File: src/rtl/shift_link_pkg.sv
// Types, defaults and helpers shared by both ends of the MSB-first serial link
// (shifter transmitter and shift_receiver).
package shift_link_pkg;

   localparam int SHIFT_WIDTH_DEFAULT = 24;

   typedef enum logic [1:0] {
      IDLE = 2'd0,
      RECV = 2'd1,
      HOLD = 2'd2
   } shift_state_e;

   // Even parity over up to 64 data bits; callers zero-extend narrower words.
   function automatic logic even_parity(input logic [63:0] data);
      return ^data;
   endfunction

endpackage

File: src/rtl/shift_rx_counter.sv
// Bit counter for shift_receiver: synchronous clear, load-1, increment and a
// flag marking the count at which the next accepted bit ends the frame.
module shift_rx_counter
   import shift_link_pkg::*;
#(
   parameter int CNT_W = 5,
   parameter int LAST  = 23
) (
   input  logic clk,
   input  logic rst,
   input  logic clr,
   input  logic load1,
   input  logic inc,
   output logic at_last
);

   localparam logic [CNT_W-1:0] LAST_C = CNT_W'(LAST);

   logic [CNT_W-1:0] cnt_q;
   logic [CNT_W-1:0] cnt_d;

   // Clear wins over load, load wins over increment.
   always_comb begin
      cnt_d = cnt_q;
      if (clr) begin
         cnt_d = {CNT_W{1'b0}};
      end else if (load1) begin
         cnt_d = CNT_W'(1);
      end else if (inc) begin
         cnt_d = cnt_q + CNT_W'(1);
      end else begin
         cnt_d = cnt_q;
      end
   end

   always_ff @(posedge clk) begin
      if (rst) begin
         cnt_q <= {CNT_W{1'b0}};
      end else begin
         cnt_q <= cnt_d;
      end
   end

   assign at_last = (cnt_q == LAST_C);

endmodule

File: src/rtl/shift_receiver.sv
// Bit-serial to parallel deserializer with a valid/ready word output.
// Optional macro SHIFT_RX_PARITY_EN adds a trailing even-parity bit and parity_err.
module shift_receiver
   import shift_link_pkg::*;
#(
   parameter int WIDTH = SHIFT_WIDTH_DEFAULT
) (
   input  logic             clk,
   input  logic             rst,
   input  logic             in_bit,
   input  logic             in_valid,
   input  logic             start,
   output logic [WIDTH-1:0] data_out,
   output logic             data_valid,
   input  logic             data_ready,
   output logic             busy,
`ifdef SHIFT_RX_PARITY_EN
   output logic             parity_err,
`endif
   output logic             overrun
);

`ifdef SHIFT_RX_PARITY_EN
   localparam int FRAME_LEN = WIDTH + 1;
`else
   localparam int FRAME_LEN = WIDTH;
`endif
   localparam int CNT_W = $clog2(FRAME_LEN + 1);

   shift_state_e     state_q, state_d;
   logic [WIDTH-1:0] shift_q, shift_d;
   logic [WIDTH-1:0] data_out_q, data_out_d;
   logic             data_valid_q, data_valid_d;
   logic             busy_q, busy_d;
   logic             overrun_q, overrun_d;
`ifdef SHIFT_RX_PARITY_EN
   logic             parity_err_q, parity_err_d;
`endif

   logic             cnt_clr_s, cnt_load1_s, cnt_inc_s, cnt_last_s;
   logic             frame_start_s;
   logic [WIDTH-1:0] first_word_s, next_word_s;

   assign frame_start_s = in_valid & start;
   assign first_word_s  = {{(WIDTH-1){1'b0}}, in_bit};
   assign next_word_s   = {shift_q[WIDTH-2:0], in_bit};

   shift_rx_counter #(
      .CNT_W (CNT_W),
      .LAST  (FRAME_LEN - 1)
   ) u_counter (
      .clk     (clk),
      .rst     (rst),
      .clr     (cnt_clr_s),
      .load1   (cnt_load1_s),
      .inc     (cnt_inc_s),
      .at_last (cnt_last_s)
   );

   // Next-state, datapath and counter control.
   always_comb begin
      state_d      = state_q;
      shift_d      = shift_q;
      data_out_d   = data_out_q;
      data_valid_d = data_valid_q;
      overrun_d    = 1'b0;
      cnt_clr_s    = 1'b0;
      cnt_load1_s  = 1'b0;
      cnt_inc_s    = 1'b0;
`ifdef SHIFT_RX_PARITY_EN
      parity_err_d = parity_err_q;
`endif
      case (state_q)
         IDLE: begin
            if (frame_start_s) begin
               state_d     = RECV;
               shift_d     = first_word_s;
               cnt_load1_s = 1'b1;
            end else begin
               state_d = IDLE;
            end
         end
         RECV: begin
            if (frame_start_s) begin
               // Resync: the aborted frame is dropped without output.
               shift_d     = first_word_s;
               cnt_load1_s = 1'b1;
            end else if (in_valid) begin
               if (cnt_last_s) begin
                  state_d      = HOLD;
                  data_valid_d = 1'b1;
                  cnt_clr_s    = 1'b1;
`ifdef SHIFT_RX_PARITY_EN
                  data_out_d   = shift_q;
                  parity_err_d = even_parity(64'(shift_q)) ^ in_bit;
`else
                  data_out_d   = next_word_s;
`endif
               end else begin
                  shift_d   = next_word_s;
                  cnt_inc_s = 1'b1;
               end
            end else begin
               state_d = RECV;
            end
         end
         HOLD: begin
            if (data_ready) begin
               data_valid_d = 1'b0;
               if (frame_start_s) begin
                  state_d     = RECV;
                  shift_d     = first_word_s;
                  cnt_load1_s = 1'b1;
               end else begin
                  state_d = IDLE;
               end
            end else if (frame_start_s) begin
               overrun_d = 1'b1;
            end else begin
               state_d = HOLD;
            end
         end
         default: begin
            state_d      = IDLE;
            data_valid_d = 1'b0;
            cnt_clr_s    = 1'b1;
         end
      endcase
      busy_d = (state_d == RECV);
   end

   always_ff @(posedge clk) begin
      if (rst) begin
         state_q      <= IDLE;
         shift_q      <= {WIDTH{1'b0}};
         data_out_q   <= {WIDTH{1'b0}};
         data_valid_q <= 1'b0;
         busy_q       <= 1'b0;
         overrun_q    <= 1'b0;
`ifdef SHIFT_RX_PARITY_EN
         parity_err_q <= 1'b0;
`endif
      end else begin
         state_q      <= state_d;
         shift_q      <= shift_d;
         data_out_q   <= data_out_d;
         data_valid_q <= data_valid_d;
         busy_q       <= busy_d;
         overrun_q    <= overrun_d;
`ifdef SHIFT_RX_PARITY_EN
         parity_err_q <= parity_err_d;
`endif
      end
   end

   assign data_out   = data_out_q;
   assign data_valid = data_valid_q;
   assign busy       = busy_q;
   assign overrun    = overrun_q;
`ifdef SHIFT_RX_PARITY_EN
   assign parity_err = parity_err_q;
`endif

endmodule

File: config.mk
export PLATFORM = ihp-sg13g2
export DESIGN_NAME = shift_receiver
export DESIGN_NICKNAME = d
export VERILOG_FILES = /design/src/rtl/shift_link_pkg.sv /design/src/rtl/shift_rx_counter.sv /design/src/rtl/shift_receiver.sv
export SDC_FILE = /design/constraint.sdc
export NUM_CORES = 1
export LEC_CHECK = 0
export BUFFER_PORTS_ARGS = -buffer_cell sg13g2_buf_2
export CAP_MARGIN = 20
export CORE_UTILIZATION = 40
export CTS_BUF_LIST = sg13g2_buf_4 sg13g2_buf_8
export CTS_CLUSTER_SIZE = 6
export DETAILED_ROUTE_END_ITERATION = 8
export PLACE_DENSITY_LB_ADDON = 0.08
export SYNTH_ARGS = -nofsm -noshare
export SYNTH_HDL_FRONTEND = slang
export SYNTH_SLANG_ARGS = --single-unit
File: constraint.sdc
create_clock -name clk -period 1.14 [get_ports clk]
set_input_delay 0.057 -clock clk [delete_from_list [all_inputs] [get_ports clk]]
set_output_delay 0.057 -clock clk [all_outputs]
set_load 0.005 [all_outputs]
Yosys cells after proc, flatten, opt, wreduce, memory -nomap -nowiden

Index checks and enable logic that the tools add are counted.

$add $sub $neg: 1
Equal/unequal tests: 10
Muxes and demuxes: 31
Bitwise gates (word level): 4
Reductions and logical operators: 11

Operators with widths:

| cell                                           | count |
|---|---|
| two-way mux 24 bit                             | 5 |
| case mux 24 bit (3 select lines)               | 1 |
| two-way mux 1 bit                              | 16 |
| two-way mux 2 bit                              | 5 |
| inequality test 2 bit (second input constant)  | 4 |
| AND reduction 4 bit                            | 2 |
| inequality test 3 bit (second input constant)  | 2 |
| case mux 2 bit (3 select lines)                | 1 |
| OR reduction 2 bit                             | 3 |
| OR reduction 3 bit                             | 2 |
| adder 5 x 1 -> 5 bit (second input constant)   | 1 |
| == test 5 bit (second input constant)          | 1 |
| AND reduction 5 bit                            | 1 |
| == test 2 x 1 -> 1 bit (second input constant) | 2 |
| case mux 1 bit (2 select lines)                | 2 |
| inverter 1 bit                                 | 3 |
| case mux 1 bit (3 select lines)                | 1 |
| nonzero test 3 bit                             | 1 |
| == test 2 bit (second input constant)          | 1 |
| logical NOT 2 bit                              | 1 |
| nonzero test 2 bit                             | 1 |
| bitwise AND 1 bit                              | 1 |

Bits in registers: 58
Input port bits: 6
Output and inout port bits: 27
Word-level logic and storage cells: 65

Logic depth before layout (Yosys ltp)

Gate-level depths: netlist (run 1).

Depth after elaboration: 7
Mapped depth: 6
Mapped depth without buffers: 4

Modules after synthesis

A second synthesis (run 1) with hierarchy kept.

Cells, all modules: 262
Area, all modules: 4,862.6 um^2

Modules (own cells, without submodules):

| module           | instances | cells an instance | area an instance (um^2) | seq. area each (um^2) |
|---|---|---|---|---|
| shift_receiver   | 1         | 237               | 4,423.5                 | 2,498.4 |
| shift_rx_counter | 1         | 25                | 439.1                   | 244.9 |

Worst setup path before layout (run 1)

OpenSTA, ideal clock, no wires.

Path type: register -> register
From: register u_counter.cnt_q[2]
To: register data_out_q[11], in the netlist data_out[11]
Setup time: 0.122 ns
Arrival: 1.040 ns
Data required time: 1.018 ns
Slack: -0.021 ns
Cell stages (with the launch flop): 6
Path buffers: 1
Period minus slack after synthesis: 1.161 ns
Path through: dfrbpq_1 and4_2 nand3_1 nor3_2 buf_8 mux2_1

Word-level cells in the longest chain between the ends: 2

RTL lines:

| element                       | RTL line               | source |
|---|---|---|
| from (decl)                   | shift_rx_counter.sv:19 | `logic [CNT_W-1:0] cnt_q;` |
| from (signal assigned)        | shift_rx_counter.sv:38 | `cnt_q <= {CNT_W{1'b0}};` |
| from (signal assigned)        | shift_rx_counter.sv:40 | `cnt_q <= cnt_d;` |
| == test 5 bit                 | shift_rx_counter.sv:44 | `assign at_last = (cnt_q == LAST_C);` |
| AND reduction 4 bit (no line) | --                     |  |
| to (signal assigned)          | shift_receiver.sv:136  | `data_out_q <= {WIDTH{1'b0}};` |
| to (signal assigned)          | shift_receiver.sv:146  | `data_out_q <= data_out_d;` |
| to (decl)                     | shift_receiver.sv:32   | `logic [WIDTH-1:0] data_out_q, data_out_d;` |

No other way between the ends.
A chain may end at the register's enable or synchronous reset.

Final worst setup path (run 1)

From: register u_counter.cnt_q[0]
To: register data_out_q[18], in the netlist data_out[18]

The elaborated chain is that of the path after synthesis.

==> reports/results.ini, run 1 <==
[detailed_routing]
wl_mm = 7.31
route.detailed.drc = 0
route.detailed.wl_per_inst_um = 19.4
viasPerCell = 4.93
route.vias.total = 1857
ant_nets = 0
drt_pass1_iterations = 4
drt_iter0_drc = 131

[critical_path]
required_ps = 1260
worstSetupPathType = reg -> reg
endpoint_kind = flop
cp_max_fo = 8
cp-start-kind = flop
critPathSlowestCell = dfrbpq_2
crit_top_cell = buf_8
worstPathCellList = and4_2 > nand3_1 > nor3_2 > buf_8 > buf_8 > mux2_1
crit_buf_inv = 2
arrival_ps = 1250
crit_family = simple AND/OR/NAND/NOR gates
critPathMaxStageDelay_ps = 190

[logic_synthesis]
ys_types = 27
seq_area_frac_synth_pct = 56.0
synth_most_common_cell = dfrbpq_1
synth-compound-area-share_pct = 2.11
avgSynthCellArea_um2 = 20.2
synth-seq-cells = 56
netlist.area_leader.share_pct = 56.0
synth_common_cells = 56 x dfrbpq_1, 50 x nor2b_1, 47 x mux2_1, 24 x and2_1, 9 x nor2_1
syn-cell-area_mm2 = 0.00490
muxShareOfSynthArea_pct = 17.4
yosys.area_share.simple_pct = 20.8
ys_top_cells_by_area = dfrbpq_1 56%, mux2_1 17%, nor2b_1 9.3%
synth_top_area_cell = dfrbpq_1
synth_warnings = 1
synth_ff_type = dfrbpq_1
netlist_instances = 242
synth_xor_area_share_pct = 0.297
synth_comb_area_leader = simple AND/OR/NAND/NOR gates

[pwr]
pwr-share-comb_pct = 4.9
switchingPower_uw = 519
cellInternalPower_mw = 3.05
p_seq_share_pct = 74.5
power_density_mw_per_mm2 = 582
switching_share_pct = 14.6
power.total_mw = 3.57
power_frac_clock_pct = 20.7
ir_drop_uv = 3750
p_leak_nw = 369

[sta]
worst_pin_slew_ps = 227
finalSetupViolations = 0
drv_fanout = 0
min_period_ps = 1130
fmax_ghz = 0.883
clock-skew-final_ps = 3.45
slew_headroom_pct = 90.9
slew_viol_final = 0
hold_viol = 0
tns_ps = 0
period_share_pct = 99.4
rsz0062_at_grt = true
fin_hold_ws_ps = 53.8

[die]
rows = 28
well_tap_count = 0
fp.coreArea_mm2 = 0.0116
io_pins = 33
start_util_pct = 42.1
die_h_um = 146
die_area_mm2 = 0.0212
chipWidth_um = 146

[global_routing]
grt_max_degree = 9
track_usage_pct = 5.02
antenna_found_initial = 0
gr-total-overflow = 0
grt_pass1_vias = 2080
grt_pass1_wl_mm = 12.0

[hold_path]
hold_class = in -> reg

[run_status]
outcome = complete, no violations

[place]
dp.cells = 348
port_buffers = 32
dp_hpwl_mm = 5.47
gp_congestion = 0.465

[cells_and_area]
antenna_cells = 0
nets = 378
areaGrowthSynthToFinish_pct = 25.2
final_cells = 377
drive_gt1_share_pct = 17.8

[run]
drv_cap = 0

[clocking]
ctsHoldBuffers = 0
cts-root-buf = buf_4
cts.sinks = 56
clock_path_buffers = 2
numCtsBuffers = 9
cts_tree = built
cts.clk_slew.worst_paths_ps = 50
htreeDepth = 3
clk_latency_ps = 230

==> worst paths after layout <==
| kind | start | end | slack (ps) | cells after the start |
|---|---|---|---|---|
| setup reg to reg | u_counter.cnt_q[0] | data_out[18] | 7 | 6 |
| hold reg to reg | data_valid | data_valid | 310 | 2 |
| hold / removal | start | overrun | 50 | 3 |
| setup / recovery | u_counter.cnt_q[0] | data_out[18] | 7 | 6 |
==> layer usage <==
layer	wire length [µm]	GRT usage [%]
Metal5	0	0
Metal3	3470	8.56
Metal4	82	0
Metal2	3750	11.9
==> cell families after synthesis <==
| group | count (synthesis) |
|---|---|
| muxes | 47 |
| and+or+nand+nor | 111 |
| DFF | 56 |
| AOI/OAI and AO/OA | 10 |
| buffers and inverters | 16 |
| xor gates and xnor gates | 1 |
| other | 1 |
==> power groups by stage <==
stage          combinational, mW  clock, mW  sequential [mW]
2_1_floorplan             0.0984          0             2.70
3_3_place_gp               0.167          0             2.70
3_5_place_dp               0.165          0             2.70
4_1_cts                    0.166      0.778             2.65
5_1_grt                    0.193      0.846             2.65
6_report                   0.174      0.737             2.66
==> cell type report <==
type	instances	area, µm²
fill	678	5500
sequential	56	2750
multi-input combinational	169	2000
timing repair buffer	77	787
tie	56	406
clock buffer	9	131
clock inverter	7	38.1
inverter	3	21.8
==> through the flow <==
| step | worst slack [ps] | utilization (%) | instance area (µm²) |
|---|---|---|---|
| after floorplan | -14.7 | - | 5300 |
| after global placement | 15.4 | 50.3 | 5850 |
| after detailed placement | -11.2 | 50.3 | 5850 |
| after CTS | 4.09 | 52.2 | 6070 |
| after global routing | -78.0 | 52.7 | 6130 |
| final | 7.05 | 52.7 | 6130 |
==> sequential cells by signal, indices dropped and copies added, names as in the netlist <==
register	flops
data_valid	1
data_out	24
u_counter.cnt_q	5
shift_q	23
overrun	1
state_q	2
==> worst reg2reg max path, stage delays in order, from the launching register on <==
cell	delay (ps)
dfrbpq_2	190
and4_2	190
nand3_1	110
nor3_2	150
buf_8	120
buf_8	90
mux2_1	160
==> repair_timing <==
| action | in CTS | in global routing |
|---|---|---|
| resized for setup | 1 | 4 |
| gates cloned | 0 | 0 |
| pin swaps | 3 | 3 |
| endpoints found under the setup margin | 17 | 44 |
| hold endpoints to repair | 0 | 0 |
| setup buffers | 7 | 6 |
==> layout by cell type (no fill, tap or decap) <==
master and count:
tiehi 56, dfrbpq_1 54, nor2b_1 50, mux2_1 47
buf_2 41, buf_1 26, and2_1 23, buf_4 10
inv_1 9, nor2_1 9, buf_8 9, nor3_1 7
nand2_1 5, nand2b_1 4, a22oi_1 3, o21ai_1 2
nand3_1 2, nand4_1 2, a21o_1 2, nor4_1 2
a21oi_1 2, and3_1 2, dfrbpq_2 2, inv_4 1
and4_2 1, nor3_2 1, and2_2 1, and4_1 1
or3_1 1, a21oi_2 1, xnor2_1 1
(Power assumes the default switching activity.)
==> run 2: changes to the inputs <==
==> constraint.sdc (replaced) <==
create_clock -name clk -period 1.14 [get_ports clk]
set_input_delay 0.228 -clock clk [delete_from_list [all_inputs] [get_ports clk]]
set_output_delay 0.228 -clock clk [all_outputs]
set_load 0.005 [all_outputs]
==> run 2 against run 1 <==
Setup slack improved by 28 ps. Final area increased by 0.62%. Sequential share of layout area decreased by 0.28 points. Largest cell class unchanged. Final cell count decreased by 1.1%.
==> reports/results.ini, run 2 (synthesized netlist as in run 1, its figures left out) <==
[run_status]
outcome = complete, no violations

[place]
dpl_cell_area_mm2 = 0.00591  ; +1.1%
port_buffers = 32  ; unchanged
dp_hpwl_mm = 5.57  ; +1.7%
pre_cts_ws_ps = -26.0  ; -14.8 ps
gp_congestion = 0.460  ; -0.97%
dp.cells = 352  ; +1.1%

[sta]
slew_viol_final = 0  ; unchanged
min_period_ps = 1100  ; -28.2 ps
slew_headroom_pct = 90.9  ; about the same
finalSetupViolations = 0  ; unchanged
period_share_pct = 96.9  ; -2.5 points
hold_viol = 0  ; unchanged
clock-skew-final_ps = 6.70  ; +3.25 ps
drv_fanout = 0  ; unchanged
fmax_ghz = 0.905  ; +2.6%
fin_ws_ps = 35.3  ; +28.2 ps
rsz0062_at_grt = true
worst_pin_slew_ps = 227  ; +0.0675 ps
tns_ps = 0  ; unchanged

[global_routing]
grt_pass1_wl_mm = 12.1  ; +0.47%
gr-total-overflow = 0  ; unchanged
grt_max_degree = 9  ; unchanged
grt_pass1_vias = 2057  ; -1.1%
track_usage_pct = 5.07  ; +0.052 points
antenna_found_initial = 0  ; unchanged

[detailed_routing]
drt_iter0_drc = 49  ; -63%
ant_nets = 0  ; unchanged
route.detailed.drc = 0  ; unchanged
route.vias.total = 1869  ; +0.65%
route.detailed.wl_per_inst_um = 20.0  ; +3.3%
wl_mm = 7.47  ; +2.2%
viasPerCell = 5.01  ; +1.7%
drt_pass1_iterations = 4  ; unchanged

[hold_path]
hold_class = in -> reg
hold_depth = 3  ; unchanged

[critical_path]
cp-start-kind = flop
worstSetupPathType = reg -> reg
crit_family = simple AND/OR/NAND/NOR gates
critPathSlowestCell = and4_2
rrSetupSlack_ps = 40  ; +30 ps
cp_max_fo = 8  ; unchanged
crit_cells = 6  ; unchanged
arrival_ps = 1230  ; -20 ps
worstPathCellList = and4_2 > nand3_1 > nor3_2 > buf_8 > buf_2 > mux2_1
required_ps = 1270  ; about the same
endpoint_kind = flop
critPathMaxStageDelay_ps = 210  ; +20 ps
rr_worst_depth = 6  ; unchanged
crit_buf_inv = 2  ; unchanged

[die]
die_h_um = 146  ; unchanged
chipWidth_um = 146  ; unchanged
io_pins = 33  ; unchanged
well_tap_count = 0  ; unchanged
rows = 28  ; unchanged
fp.coreArea_mm2 = 0.0116  ; unchanged
die_area_mm2 = 0.0212  ; unchanged
start_util_pct = 42.1  ; unchanged

[clocking]
cts.clk_slew.worst_paths_ps = 50  ; about the same
htreeDepth = 3  ; unchanged
clk_latency_ps = 240  ; about the same
cts.sinks = 56  ; unchanged
cts-root-buf = buf_4
numCtsBuffers = 9  ; unchanged
clock_path_buffers = 2  ; unchanged
ctsHoldBuffers = 0  ; unchanged
cts_tree = built

[cells_and_area]
drive_gt1_share_pct = 17.4  ; -0.35 points
final_cell_mix = 56 x tiehi, 54 x dfrbpq_1, 50 x nor2b_1
nets = 374  ; -1.1%
areaGrowthSynthToFinish_pct = 26.0
layout_commonest_cell = tiehi
fin_area_mm2 = 0.00617  ; +0.62%
antenna_cells = 0  ; unchanged
largest_reg_flops = 24  ; unchanged
final_cells = 373  ; -1.1%

[pwr]
power.total_mw = 3.58  ; +0.50%
power_density_mw_per_mm2 = 581  ; -0.12%
p_leak_nw = 373  ; +1.1%
ir_drop_uv = 3970  ; +5.9%

[run]
drv_cap = 0  ; unchanged

-- run 2: metrics by stage --
step	utilization [%]	hold WS (ps)
after floorplan	-	290
after global placement	50.8	295
after detailed placement	50.8	303
after CTS	52.3	199
after global routing	53.0	209
final	53.0	218
-- run 2: power breakdown --
group	total (mW)	internal (mW)	switching, mW
Clock	0.750	0.311	0.439
Combinational	0.179	0.0877	0.0912
Sequential	2.66	2.65	0.00298
-- run 2: final cells by class --
cell class	instances	area, µm²
fillers	650	5470
flip-flops and latches	56	2750
repair buffers	73	829
multi-input cells	169	1990
clock inverters	7	38.1
tie cells	56	406
clock buffers	9	131
inverters	3	21.8
-- run 2: worst min-delay path: stages --
cell,delay [ps]
buf_2,70
nand2_1,70
nor3_1,50
-- run 2: layer usage --
layer,share of wire (%),GRT usage [%],up-vias,wire length [µm]
Metal1,-,-,1063,-
Metal5,0,0,-,0
Metal2,54,12.0,798,4010
Metal4,0.42,0,0,31
Metal3,46,8.61,8,3430
-- run 2: what timing repair did --
action	in CTS	in global routing
setup buffers	0	5
pin swaps	1	5
resized for setup	0	5
setup endpoints to repair	2	32
-- run 2: final timing paths --
path / from / to
hold reg to reg: data_valid / data_valid
setup reg to reg: u_counter.cnt_q[0] / data_out[22]
setup / recovery: u_counter.cnt_q[0] / data_out[22]
hold / removal: start / overrun
==> run 3: changes to the inputs <==
- CORE_ASPECT_RATIO: unset -> 0.8
==> run 3 against run 2 <==
Wire length shrank 1.6%. Global-route usage is essentially flat. Via count shrank 2.4%. Clock power shrank 2%. Setup slack is essentially flat. Utilization shrank 0.67 points. Sequential share of layout area grew 0.51 points. Highest routed layer unchanged.
==> reports/results.ini, run 3 (synthesized netlist as in run 1, its figures left out) <==
[sta]
period_share_pct = 96.9  ; about the same
drv_fanout = 0  ; unchanged
rsz0062_at_grt = true
fmax_ghz = 0.905  ; about the same
min_period_ps = 1110  ; +0.262 ps
slew_headroom_pct = 91.5  ; +0.58 points
fin_hold_ws_ps = 207  ; -10.6 ps
slew_viol_final = 0  ; unchanged
hold_viol = 0  ; unchanged
worst_pin_slew_ps = 213  ; -14.5 ps
clock-skew-final_ps = 5.49  ; -1.21 ps
tns_ps = 0  ; unchanged
finalSetupViolations = 0  ; unchanged

[detailed_routing]
route.detailed.drc = 0  ; unchanged
route.detailed.wl_per_inst_um = 19.7  ; -1.6%
drt_pass1_iterations = 4  ; unchanged
viasPerCell = 4.89  ; -2.4%
route.vias.total = 1824  ; -2.4%
drt_iter0_drc = 87  ; +78%
wl_mm = 7.35  ; -1.6%
ant_nets = 0  ; unchanged

[clocking]
clock_path_buffers = 2  ; unchanged
clk_latency_ps = 240  ; about the same
cts_tree = built
cts.clk_slew.worst_paths_ps = 50  ; about the same
cts.sinks = 56  ; unchanged
numCtsBuffers = 9  ; unchanged
cts-root-buf = buf_4
htreeDepth = 3  ; unchanged

[cells_and_area]
final_cell_mix = 56 x tiehi, 53 x dfrbpq_1, 49 x nor2b_1
fin_area_mm2 = 0.00610  ; -1.1%
antenna_cells = 0  ; unchanged
drive_gt1_share_pct = 19.3  ; +1.9 points
nets = 374  ; unchanged
areaGrowthSynthToFinish_pct = 24.6
final_cells = 373  ; unchanged
fill_cells = 680  ; +4.6%
layout_commonest_cell = tiehi
largest_reg_flops = 24  ; unchanged

[critical_path]
cp-start-kind = flop
worstSetupPathType = reg -> reg
critPathMaxStageDelay_ps = 200  ; about the same
arrival_ps = 1230  ; about the same
worstPathCellList = and4_2 > nand3_1 > nor3_2 > buf_2 > buf_8 > mux2_1
required_ps = 1260  ; about the same
cp_max_fo = 8  ; unchanged
endpoint_kind = flop
critPathSlowestCell = and4_2

[place]
port_buffers = 32  ; unchanged
dp.cells = 348  ; -1.1%
dpl_cell_area_mm2 = 0.00584  ; -1.1%
dp_hpwl_mm = 5.50  ; -1.3%
gp_congestion = 0.468  ; +1.6%

[global_routing]
track_usage_pct = 5.03  ; -0.035 points
antenna_found_initial = 0  ; unchanged
gr-total-overflow = 0  ; unchanged
grt_pass1_wl_mm = 12.1  ; -0.12%
grt_pass1_vias = 2036  ; -1.0%
grt_max_degree = 9  ; unchanged

[die]
chipWidth_um = 159  ; +9.0%
die_h_um = 134  ; -8.0%
start_util_pct = 42.0  ; -0.085 points
rows = 25  ; -11%
well_tap_count = 0  ; unchanged
fp.coreArea_mm2 = 0.0117  ; +0.20%
die_area_mm2 = 0.0213  ; +0.23%
io_pins = 33  ; unchanged

[hold_path]
hold_class = in -> reg

[run]
drv_cap = 0  ; unchanged

[pwr]
p_leak_nw = 372  ; -0.36%
power_density_mw_per_mm2 = 584  ; +0.50%
power.total_mw = 3.56  ; -0.56%
ir_drop_uv = 4680  ; +18%

[run_status]
outcome = complete, no violations

## run 3: final timing paths
| kind | from | slack (ps) | cells after the start | endpoint |
|---|---|---|---|---|
| worst max-delay path | u_counter.cnt_q[0] | 30 | 6 | data_out[12] |
| worst min-delay path | start | 210 | 3 | overrun |
| worst max register to register | u_counter.cnt_q[0] | 30 | 6 | data_out[12] |
| worst min register to register | data_valid | 310 | 2 | data_valid |
## run 3: cell type report
| type | count | area (µm²) | share of cell area [%] |
|---|---|---|---|
| clock buffers | 9 | 131 | 2.14 |
| repair buffers | 73 | 748 | 12.3 |
| flip-flops and latches | 56 | 2750 | 45.0 |
| clock inverters | 7 | 38.1 | 0.624 |
| multi-input cells | 169 | 2010 | 32.9 |
| inverters | 3 | 21.8 | 0.357 |
| tie cells | 56 | 406 | 6.66 |
## run 3: metal layers
layer	part of all wire [%]	GRT usage, %	routed length [µm]
Metal2	53	11.8	3920
Metal3	46	8.71	3420
Metal4	0.12	0	9
Metal5	0	0	0
## run 3: stage by stage
step	util (%)	setup slack (ps)
5_1_grt	52.3	-55.8
4_1_cts	51.8	6.58
6_report	52.3	35.0
3_3_place_gp	50.1	10.5
2_1_floorplan	-	-14.7
3_5_place_dp	50.1	1.46
## run 3: power breakdown
| part | internal [mW] | switching, mW | total [mW] |
|---|---|---|---|
| logic | 0.0804 | 0.0901 | 0.171 |
| registers | 2.65 | 0.00418 | 2.66 |
| clock network | 0.310 | 0.426 | 0.736 |
## run 3: critical path, delay by kind of cell, from the launching register on
kind	cells	cell delay, ps
buffers and inverters	2	230
flip-flops	1	190
multiplexers	1	160
AND/OR/NAND/NOR	3	430
## run 3: timing repair
action                     in CTS  in global routing
setup endpoints to repair       9                 47
hold buffers                    0                  0
setup buffers                   4                  6
resized for setup               0                  6
pin swaps                       1                  5
